--- config.mk ---
export PLATFORM = asap7
export DESIGN_NAME = mem_stage
export DESIGN_NICKNAME = d
export VERILOG_FILES = /design/src/rtl/mem_stage.sv
export SDC_FILE = /design/constraint.sdc
export NUM_CORES = 1
export LEC_CHECK = 0
export BUFFER_PORTS_ARGS = -buffer_cell BUFx2_ASAP7_75t_R
export CAP_MARGIN = 25
export CORE_MARGIN = 1
export CORE_UTILIZATION = 30
export CORNER = TC
export CTS_CLUSTER_SIZE = 40
export DETAILED_ROUTE_END_ITERATION = 7
export PLACE_DENSITY = 0.56
export REMOVE_ABC_BUFFERS = 1
export SKIP_LAST_GASP = 1
export SYNTH_ARGS = -nofsm -noshare
export SYNTH_HDL_FRONTEND = slang
export SYNTH_SLANG_ARGS = --single-unit
--- constraint.sdc ---
# times in ps, capacitances in fF
create_clock -name clk -period 280 [get_ports clk]
set_input_delay 14 -clock clk [delete_from_list [all_inputs] [get_ports clk]]
set_output_delay 14 -clock clk [all_outputs]
set_load 2 [all_outputs]
--- src/rtl/mem_stage.sv ---
// RISC-V MEM stage: drives a ready/valid data-memory port for lw/sw/lb/lbu/sb,
// stalls upstream while an access is outstanding and registers the MEM/WB payload.
module mem_stage #(
  parameter int TIMEOUT = 255,
  parameter int XLEN    = 32
) (
  input  logic            clk,
  input  logic            rst_n,
  input  logic            in_valid,
  input  logic [XLEN-1:0] aluresult,
  input  logic [XLEN-1:0] writedata,
  input  logic            memread,
  input  logic            memwrite,
  input  logic            memtoreg,
  input  logic            regwrite,
  input  logic            bitype,
  input  logic            unsign,
  input  logic            branch,
  input  logic            zero,
  input  logic [4:0]      rd,
  output logic            dmem_req,
  output logic            dmem_we,
  output logic [XLEN-1:0] dmem_addr,
  output logic [XLEN-1:0] dmem_wdata,
  output logic [3:0]      dmem_wstrb,
  input  logic            dmem_ready,
  input  logic [XLEN-1:0] dmem_rdata,
  output logic            stall,
  output logic            pcsrc,
  output logic            err,
  output logic            wb_valid,
  output logic            wb_regwrite,
  output logic            wb_memtoreg,
  output logic [4:0]      wb_rd,
  output logic [XLEN-1:0] wb_aluresult,
  output logic [XLEN-1:0] wb_memdata
);

  typedef enum logic [0:0] {S_IDLE = 1'b0, S_ACCESS = 1'b1} state_t;

  localparam logic [7:0] CNT_LAST = 8'(TIMEOUT - 1);

  function automatic logic [31:0] fmt_wdata(input logic byte_op, input logic [31:0] data);
    if (byte_op) return {4{data[7:0]}};
    else         return data;
  endfunction

  function automatic logic [3:0] fmt_wstrb(input logic byte_op, input logic [1:0] off);
    if (byte_op) return 4'b0001 << off;
    else         return 4'b1111;
  endfunction

  function automatic logic [31:0] fmt_load(input logic byte_op, input logic zext,
                                           input logic [1:0] off, input logic [31:0] rdata);
    logic [7:0] b;
    b = rdata[{off, 3'b000} +: 8];
    if (!byte_op)  return rdata;
    else if (zext) return {24'h000000, b};
    else           return {{24{b[7]}}, b};
  endfunction

  state_t      r_state;
  state_t      w_next_state;
  logic [7:0]  r_count;
  logic        r_req, r_we, r_err;
  logic [31:0] r_addr, r_wdata;
  logic [3:0]  r_wstrb;
  logic        r_wb_valid, r_wb_regwrite, r_wb_memtoreg;
  logic [4:0]  r_wb_rd;
  logic [31:0] r_wb_aluresult, r_wb_memdata;

  logic        w_memop, w_misaligned, w_start, w_timeout, w_access;
  logic [31:0] w_load_data;

  assign w_memop      = in_valid & (memread | memwrite);
  assign w_misaligned = w_memop & ~bitype & (aluresult[1:0] != 2'b00);
  assign w_access     = (r_state == S_ACCESS);
  assign w_start      = (r_state == S_IDLE) & w_memop & ~w_misaligned;
  // ready in the last allowed cycle still wins over the abort
  assign w_timeout    = w_access & ~dmem_ready & (r_count == CNT_LAST);
  assign w_load_data  = fmt_load(bitype, unsign, aluresult[1:0], dmem_rdata);

  assign pcsrc        = in_valid & branch & zero;
  assign err          = r_err;
  assign dmem_req     = r_req;
  assign dmem_we      = r_we;
  assign dmem_addr    = r_addr;
  assign dmem_wdata   = r_wdata;
  assign dmem_wstrb   = r_wstrb;
  assign wb_valid     = r_wb_valid;
  assign wb_regwrite  = r_wb_regwrite;
  assign wb_memtoreg  = r_wb_memtoreg;
  assign wb_rd        = r_wb_rd;
  assign wb_aluresult = r_wb_aluresult;
  assign wb_memdata   = r_wb_memdata;

  // state register
  always_ff @(posedge clk or negedge rst_n) begin
    if (!rst_n) r_state <= S_IDLE;
    else        r_state <= w_next_state;
  end

  // next-state logic
  always_comb begin
    w_next_state = r_state;
    case (r_state)
      S_IDLE: begin
        if (w_start) w_next_state = S_ACCESS;
        else         w_next_state = S_IDLE;
      end
      S_ACCESS: begin
        if (dmem_ready || w_timeout) w_next_state = S_IDLE;
        else                         w_next_state = S_ACCESS;
      end
      default: w_next_state = S_IDLE;
    endcase
  end

  // stall releases in the completing cycle so upstream advances on that edge
  always_comb begin
    stall = 1'b0;
    case (r_state)
      S_IDLE:   stall = w_start;
      S_ACCESS: stall = ~dmem_ready & ~w_timeout;
      default:  stall = 1'b0;
    endcase
  end

  // wait-cycle counter, cleared whenever not waiting in ACCESS
  always_ff @(posedge clk or negedge rst_n) begin
    if (!rst_n)                       r_count <= 8'd0;
    else if (w_access && !dmem_ready) r_count <= r_count + 8'd1;
    else                              r_count <= 8'd0;
  end

  // memory request registers, held stable for the whole access
  always_ff @(posedge clk or negedge rst_n) begin
    if (!rst_n) begin
      r_req   <= 1'b0;
      r_we    <= 1'b0;
      r_addr  <= 32'h0000_0000;
      r_wdata <= 32'h0000_0000;
      r_wstrb <= 4'b0000;
    end else if (w_start) begin
      r_req   <= 1'b1;
      r_we    <= memwrite;
      r_addr  <= {aluresult[31:2], 2'b00};
      r_wdata <= fmt_wdata(bitype, writedata);
      r_wstrb <= fmt_wstrb(bitype, aluresult[1:0]);
    end else if (w_access && (dmem_ready || w_timeout)) begin
      r_req   <= 1'b0;
      r_we    <= 1'b0;
      r_addr  <= 32'h0000_0000;
      r_wdata <= 32'h0000_0000;
      r_wstrb <= 4'b0000;
    end else begin
      r_req   <= r_req;
    end
  end

  // sticky fault flag
  always_ff @(posedge clk or negedge rst_n) begin
    if (!rst_n)                                          r_err <= 1'b0;
    else if (((r_state == S_IDLE) && w_misaligned) || w_timeout) r_err <= 1'b1;
    else                                                 r_err <= r_err;
  end

  // MEM/WB pipeline register; stalled cycles insert a bubble
  always_ff @(posedge clk or negedge rst_n) begin
    if (!rst_n) begin
      r_wb_valid     <= 1'b0;
      r_wb_regwrite  <= 1'b0;
      r_wb_memtoreg  <= 1'b0;
      r_wb_rd        <= 5'd0;
      r_wb_aluresult <= 32'h0000_0000;
      r_wb_memdata   <= 32'h0000_0000;
    end else if ((r_state == S_IDLE) && !w_start) begin
      r_wb_valid     <= in_valid;
      r_wb_regwrite  <= regwrite & in_valid & ~w_misaligned;
      r_wb_memtoreg  <= memtoreg & in_valid & ~w_misaligned;
      r_wb_rd        <= rd;
      r_wb_aluresult <= aluresult;
      r_wb_memdata   <= 32'h0000_0000;
    end else if (w_access && dmem_ready) begin
      r_wb_valid     <= 1'b1;
      r_wb_regwrite  <= regwrite & ~memwrite;
      r_wb_memtoreg  <= memtoreg & ~memwrite;
      r_wb_rd        <= rd;
      r_wb_aluresult <= aluresult;
      r_wb_memdata   <= memwrite ? 32'h0000_0000 : w_load_data;
    end else if (w_timeout) begin
      r_wb_valid     <= 1'b1;
      r_wb_regwrite  <= 1'b0;
      r_wb_memtoreg  <= 1'b0;
      r_wb_rd        <= rd;
      r_wb_aluresult <= aluresult;
      r_wb_memdata   <= 32'h0000_0000;
    end else begin
      r_wb_valid     <= 1'b0;
      r_wb_regwrite  <= 1'b0;
      r_wb_memtoreg  <= 1'b0;
    end
  end

endmodule

==> metrics.txt, run 1 <==
outcome complete, but fails checks; failing checks setup timing; Final Wtd Congestion 0.5617; Final min period 331.0 ps; Most used DFF post-synth DFFASRHQNx1; Netlist cell types 28; Critical R2R Launch r_state; Worst Max-Slew Pin Slew 179.9 ps; post-DR vias/cell 6.587; Die Ht 20.84 um; CTS Buf Count 17; via count 10730; simple-gate portion of the synthesized area 4.613%; H-tree depth 4; core area 350.1 um^2; Worst Hold Class input port to flop; NetSw 0.6331 mW; endpoints failing hold 0; xor-xnor portion of the synthesized cell area 0.3012%; Reg power frac 33.3%; crit path max-delay cell type DFFASRHQNx1; share of layout cells above drive strength 1 55.13%; max-slew violation count 0; hold_sp aluresult[0]; Layout area overhead 60.71%; number of routed nets with antenna violations 0; Max stage delay on crit path 69 ps; clock slew at reported path FFs 17 ps; DRC 0; Rows 69; number of synthesized register bits 150; total power 1.818 mW; Worst EP arrival 410 ps; FMAX 3.021 GHz; Crit. End Element flop; Yosys warnings 1; CP startpoint kind flop; CTS tree built; Fin Clk Skew 4.638 ps; Mapped Avg Cell Area 0.1502 um^2; leakage 132.4 nW; Final Worst Setup Slack -51.04 ps; largest net degree at the start of global routing 50; max-capacitance violation count 0; worst slew margin relative to its limit 43.79%; wire per inst 2.162 um; Pint 1.185 mW; Inst Count DP 1232; Non-Filler Instances 1629; Congestion Overflow GR 0; root cell of the clock tree BUFx4; Clk network pwr share 32.3%; synth top area cells DFFASRHQNx1 53%, AO32x1 11%, INVx1 7.1%; clk buf depth 2; commonest non-fill, non-tap cells in the layout 591 x BUFx2, 173 x INVx1, 150 x DFFASRHQNx1, 150 x TIEHIx1, 104 x AO32x1; TritonRoute pass-1 iters 3; utilization after layout 48.89%; main combinational cell family by area after synthesis compound AO/OA/AOI/OAI gates; I/O pin total 258; HPWL Detailed 2180 um; adder-cell area share of the yosys netlist 0%; vias in the first global route 9507; Antenna diodes 0; sequential area share after synthesis 53.39%; family with the most delay on the worst path buffers and inverters; crit share post-route 118.2%; RSZ-0062 raised after global routing true; number of port buffers 255; cell count after synthesis 709; Routed WL 3522 um; Crit path required time 359 ps; worst skew pair latency 86 ps; CP startpoint r_state; Logic pwr share 34.4%; final setup fails 140; most common cell after layout, fill and taps aside BUFx2; Setup CP Type flop to flop; area leader, netlist DFFASRHQNx1; total clock sinks 150; Switching Share 34.82%; Final nets 1591; critical path fanouts, max 7; ys async rst share 100.0%; Filler Cell Count 1747; Starting Density 30.42%; Max VDD drop 3.720 mV; Syn Std Cell Area 106.5 um^2; die area 434.4 um^2; Compound-Gate Fraction of Synth Area 29.20%; die width 20.84 um; worst-path cell chain OR4x1 > OR4x2 > BUFx3 > BUFx6f > BUFx12f > BUFx12f > BUFx6f > OA211x2 > AO21x2; total track usage 9.262%; global-route wire length before repair 5061 um; DR iter-0 viols 351; Buf/Inv on CP 5; post-synth top area share 53.39%; Cell Pwr Density 10620 nW/um^2
-- state kept, by name, summed over array words and instances (netlist names), 4 cells and up --
name          flops
r_count           8
dmem_wdata       32
dmem_addr        30
dmem_wstrb        4
wb_aluresult     32
wb_memdata       32
wb_rd             5
-- Yosys cell counts (3+ instances only) --
library cell  count
BUFx2            57
AO222x2          25
INVx1           174
OAI21x1          28
OA211x2          39
NAND2x1          15
AO32x1          104
NOR2x1            3
AO211x2           7
AO21x2           20
BUFx3             5
AND2x2           17
AO21x1           30
AND3x1            8
DFFASRHQNx1     150
BUFx6f            7
OR2x2             5
-- worst min-delay path, delay by kind of cell --
family	cells	cell delay, ps
buffers and inverters	2	44
AOI/OAI and AO/OA	2	46
-- power by group through the flow --
| stage | registers (mW) | logic, mW | clock network, mW |
|---|---|---|---|
| after floorplan | 0.615 | 0.290 | 0 |
| after global placement | 0.617 | 0.513 | 0 |
| after detailed placement | 0.617 | 0.514 | 0 |
| after CTS | 0.606 | 0.584 | 0.594 |
| after global routing | 0.609 | 0.657 | 0.612 |
| final | 0.605 | 0.626 | 0.587 |
-- final timing paths --
kind / end / slack (ps) / depth (start not counted)
hold / removal: dmem_wstrb[1] / 6 / 4
setup reg to reg: wb_aluresult[14] / -51 / 9
setup / recovery: wb_aluresult[14] / -51 / 9
max in group asynchronous: wb_aluresult[14] / 185 / 5
min in group asynchronous: dmem_wdata[27] / 11 / 5
hold reg to reg: dmem_wdata[23] / 67 / 2
-- kinds of logic after synthesis --
logic type | after synthesis
buf+inv | 243
flops | 150
compound gates | 257
xor+xnor | 2
other cells | 2
simple gates | 55
-- through the flow --
stage	hold slack [ps]	TNS (ps)	setup slack [ps]	area, um^2
after floorplan	-7.163	-14465	-163.3	107.5
after global placement	37.79	0	2.427	135.2
after detailed placement	37.99	0	0.05584	135.2
after CTS	-27.19	-5033	-46.41	163.1
after global routing	0.08347	-6455	-59.67	171.2
final	5.793	-5318	-51.04	171.2
-- layout make-up --
type,count,area [um^2],share of cell area [%]
Tap cell,138,4.024,2.351
Clock inverter,14,2.056,1.201
Tie cell,152,6.648,3.884
Multi-Input combinational cell,315,36.73,21.46
Inverter,174,7.655,4.472
Sequential cell,150,56.86,33.22
Timing Repair Buffer,668,53.63,31.33
Clock buffer,18,3.572,2.087
-- routing by layer --
layer / GRT usage, % / routed length (um) / vias to the layer above
M7: 0 / 0 / -
M6: 0 / 0 / 0
M5: 3.074 / 152 / 0
M4: 3.705 / 383 / 174
M3: 19.17 / 1773 / 790
M2: 19.32 / 1211 / 5878
M1: - / - / 3889
-- timing repair --
item	4_1_cts	5_1_grt
hold endpoints to repair	185	53
pin swaps	3	41
resized for setup	34	42
cloned	7	9
hold buffers	258	80
setup endpoints to repair	29	140
setup buffers	12	4
(Power assumes the default switching activity.)
==> run 2: changes to the inputs <==
GPL_TIMING_DRIVEN = 0   (was default)
REMOVE_ABC_BUFFERS = default   (was 1)
SETUP_SLACK_MARGIN = 5.0   (was default)
==> metrics.txt, run 2 (synthesis gave the netlist of run 1 again) <==
outcome complete, but fails checks; failing checks setup timing; wire per inst 2.217 um; Crit. End Element flop; Worst Max-Slew Pin Slew 130.2 ps; leakage 134.4 nW; Starting Density 30.42%; worst slew margin relative to its limit 59.31%; die width 20.84 um; CTS Buf Count 17; max-slew violation count 0; area occupied by multi-input gates 36.67 um^2; Crit path required time 357 ps; post-DR vias/cell 6.536; Die Ht 20.84 um; number of routed nets with antenna violations 0; crit path max-delay cell type DFFASRHQNx1; CTS tree built; Critical R2R Launch r_state; max-capacitance violation count 0; Cell Pwr Density 10610 nW/um^2; total power 1.846 mW; Final Wtd Congestion 0.5606; core area 350.1 um^2; worst-path cell chain OR4x1 > OR4x2 > BUFx3 > BUFx6f > AND3x4 > BUFx12f > BUFx12f > AO32x1; TritonRoute pass-1 iters 4; Fin Clk Skew 4.907 ps; via count 10820; endpoints failing hold 0; Max stage delay on crit path 71 ps; Layout area overhead 63.33%; CP startpoint kind flop; share of layout cells above drive strength 1 55.93%; Final min period 329.4 ps; Antenna diodes 0; Setup CP Type flop to flop; total track usage 9.682%; RSZ-0062 raised after global routing true; largest net degree at the start of global routing 67; Worst EP arrival 406 ps; most common cell after layout, fill and taps aside BUFx2; vias in the first global route 9666; Storage cell area 56.86 um^2; HPWL Detailed 2471 um; number of port buffers 255; H-tree depth 4; crit share post-route 117.6%; Crit path top cell by count BUFx12f; Max VDD drop 4.457 mV; die area 434.4 um^2; Routed WL 3672 um; FMAX 3.036 GHz; Rows 69; Final nets 1618; hold_sp dmem_ready; Final Instance Area 174.0 um^2; Congestion Overflow GR 0; global-route wire length before repair 5262 um; commonest non-fill, non-tap cells in the layout 638 x BUFx2, 173 x INVx1, 150 x DFFASRHQNx1, 150 x TIEHIx1, 104 x AO32x1; worst skew pair latency 85 ps; Final Worst Setup Slack -49.38 ps; root cell of the clock tree BUFx4; critical path fanouts, max 6; final setup fails 140; Placed Area 136.6 um^2; Worst Hold Class input port to flop; total clock sinks 150; CP startpoint r_state; I/O pin total 258; clock slew at reported path FFs 17 ps; DRC 0; Filler Cell Count 1831; DR iter-0 viols 207; clk buf depth 2; R2R Setup Slk -49 ps
[run 2: metrics by stage]
step | util, % | setup WS [ps] | TNS (ps) | std cells | hold slack (ps)
final | 49.69 | -49.38 | -4878 | 1656 | 3.307
after global routing | 49.69 | -61.07 | -6004 | 1656 | 0.3126
after CTS | 46.57 | -52.35 | -1867 | 1556 | -27.09
after detailed placement | 39.02 | -30.64 | -2434 | 1254 | 19.75
after global placement | 38.76 | -29.89 | -4002 | 1252 | 37.65
after floorplan | - | -1.099 | -21.98 | 859 | -7.163
[run 2: path summary, 6_finish.rpt]
kind,end,cells after the start
worst max-delay path,dmem_addr[11],8
worst min-delay path,wb_memdata[1],4
worst max register to register,dmem_addr[11],8
worst min register to register,dmem_wstrb[0],2
max in group asynchronous,wb_memdata[17],8
min in group asynchronous,wb_aluresult[21],6
[run 2: repair_timing]
item	CTS	global route
hold endpoints to repair	219	41
hold buffers	261	74
setup buffers	9	14
setup endpoints to repair	136	136
gates resized for setup	21	73
cloned	0	15
pin swaps	3	34
[run 2: critical path: cells and delay by family (launching register included)]
kind,cells,cell delay (ps)
buffers and inverters,4,88
AND/OR/NAND/NOR,3,124
AO/OA/AOI/OAI,1,30
flip-flops,1,71
[run 2: where the power goes]
part           switching, mW  internal [mW]
combinational          0.324          0.329
clock                  0.301          0.286
sequential            0.0259          0.580
[run 2: routing by layer]
| metal | global-route usage [%] | wire length, um | up-vias |
|---|---|---|---|
| M1 | - | - | 3942 |
| M2 | 22.04 | 1354 | 5886 |
| M3 | 19.36 | 1757 | 866 |
| M4 | 3.588 | 441 | 130 |
| M5 | 2.371 | 119 | 0 |
| M6 | 0 | 0 | 0 |
| M7 | 0 | 0 | - |
[run 2: layout make-up]
class	instances	area share, %
tie	152	3.822
multi-input combinational	315	21.08
clock inverter	15	1.559
buffer	66	3.772
timing repair buffer	629	28.43
inverter	174	4.400
clock buffer	17	1.936
tap	138	2.313
sequential	150	32.69
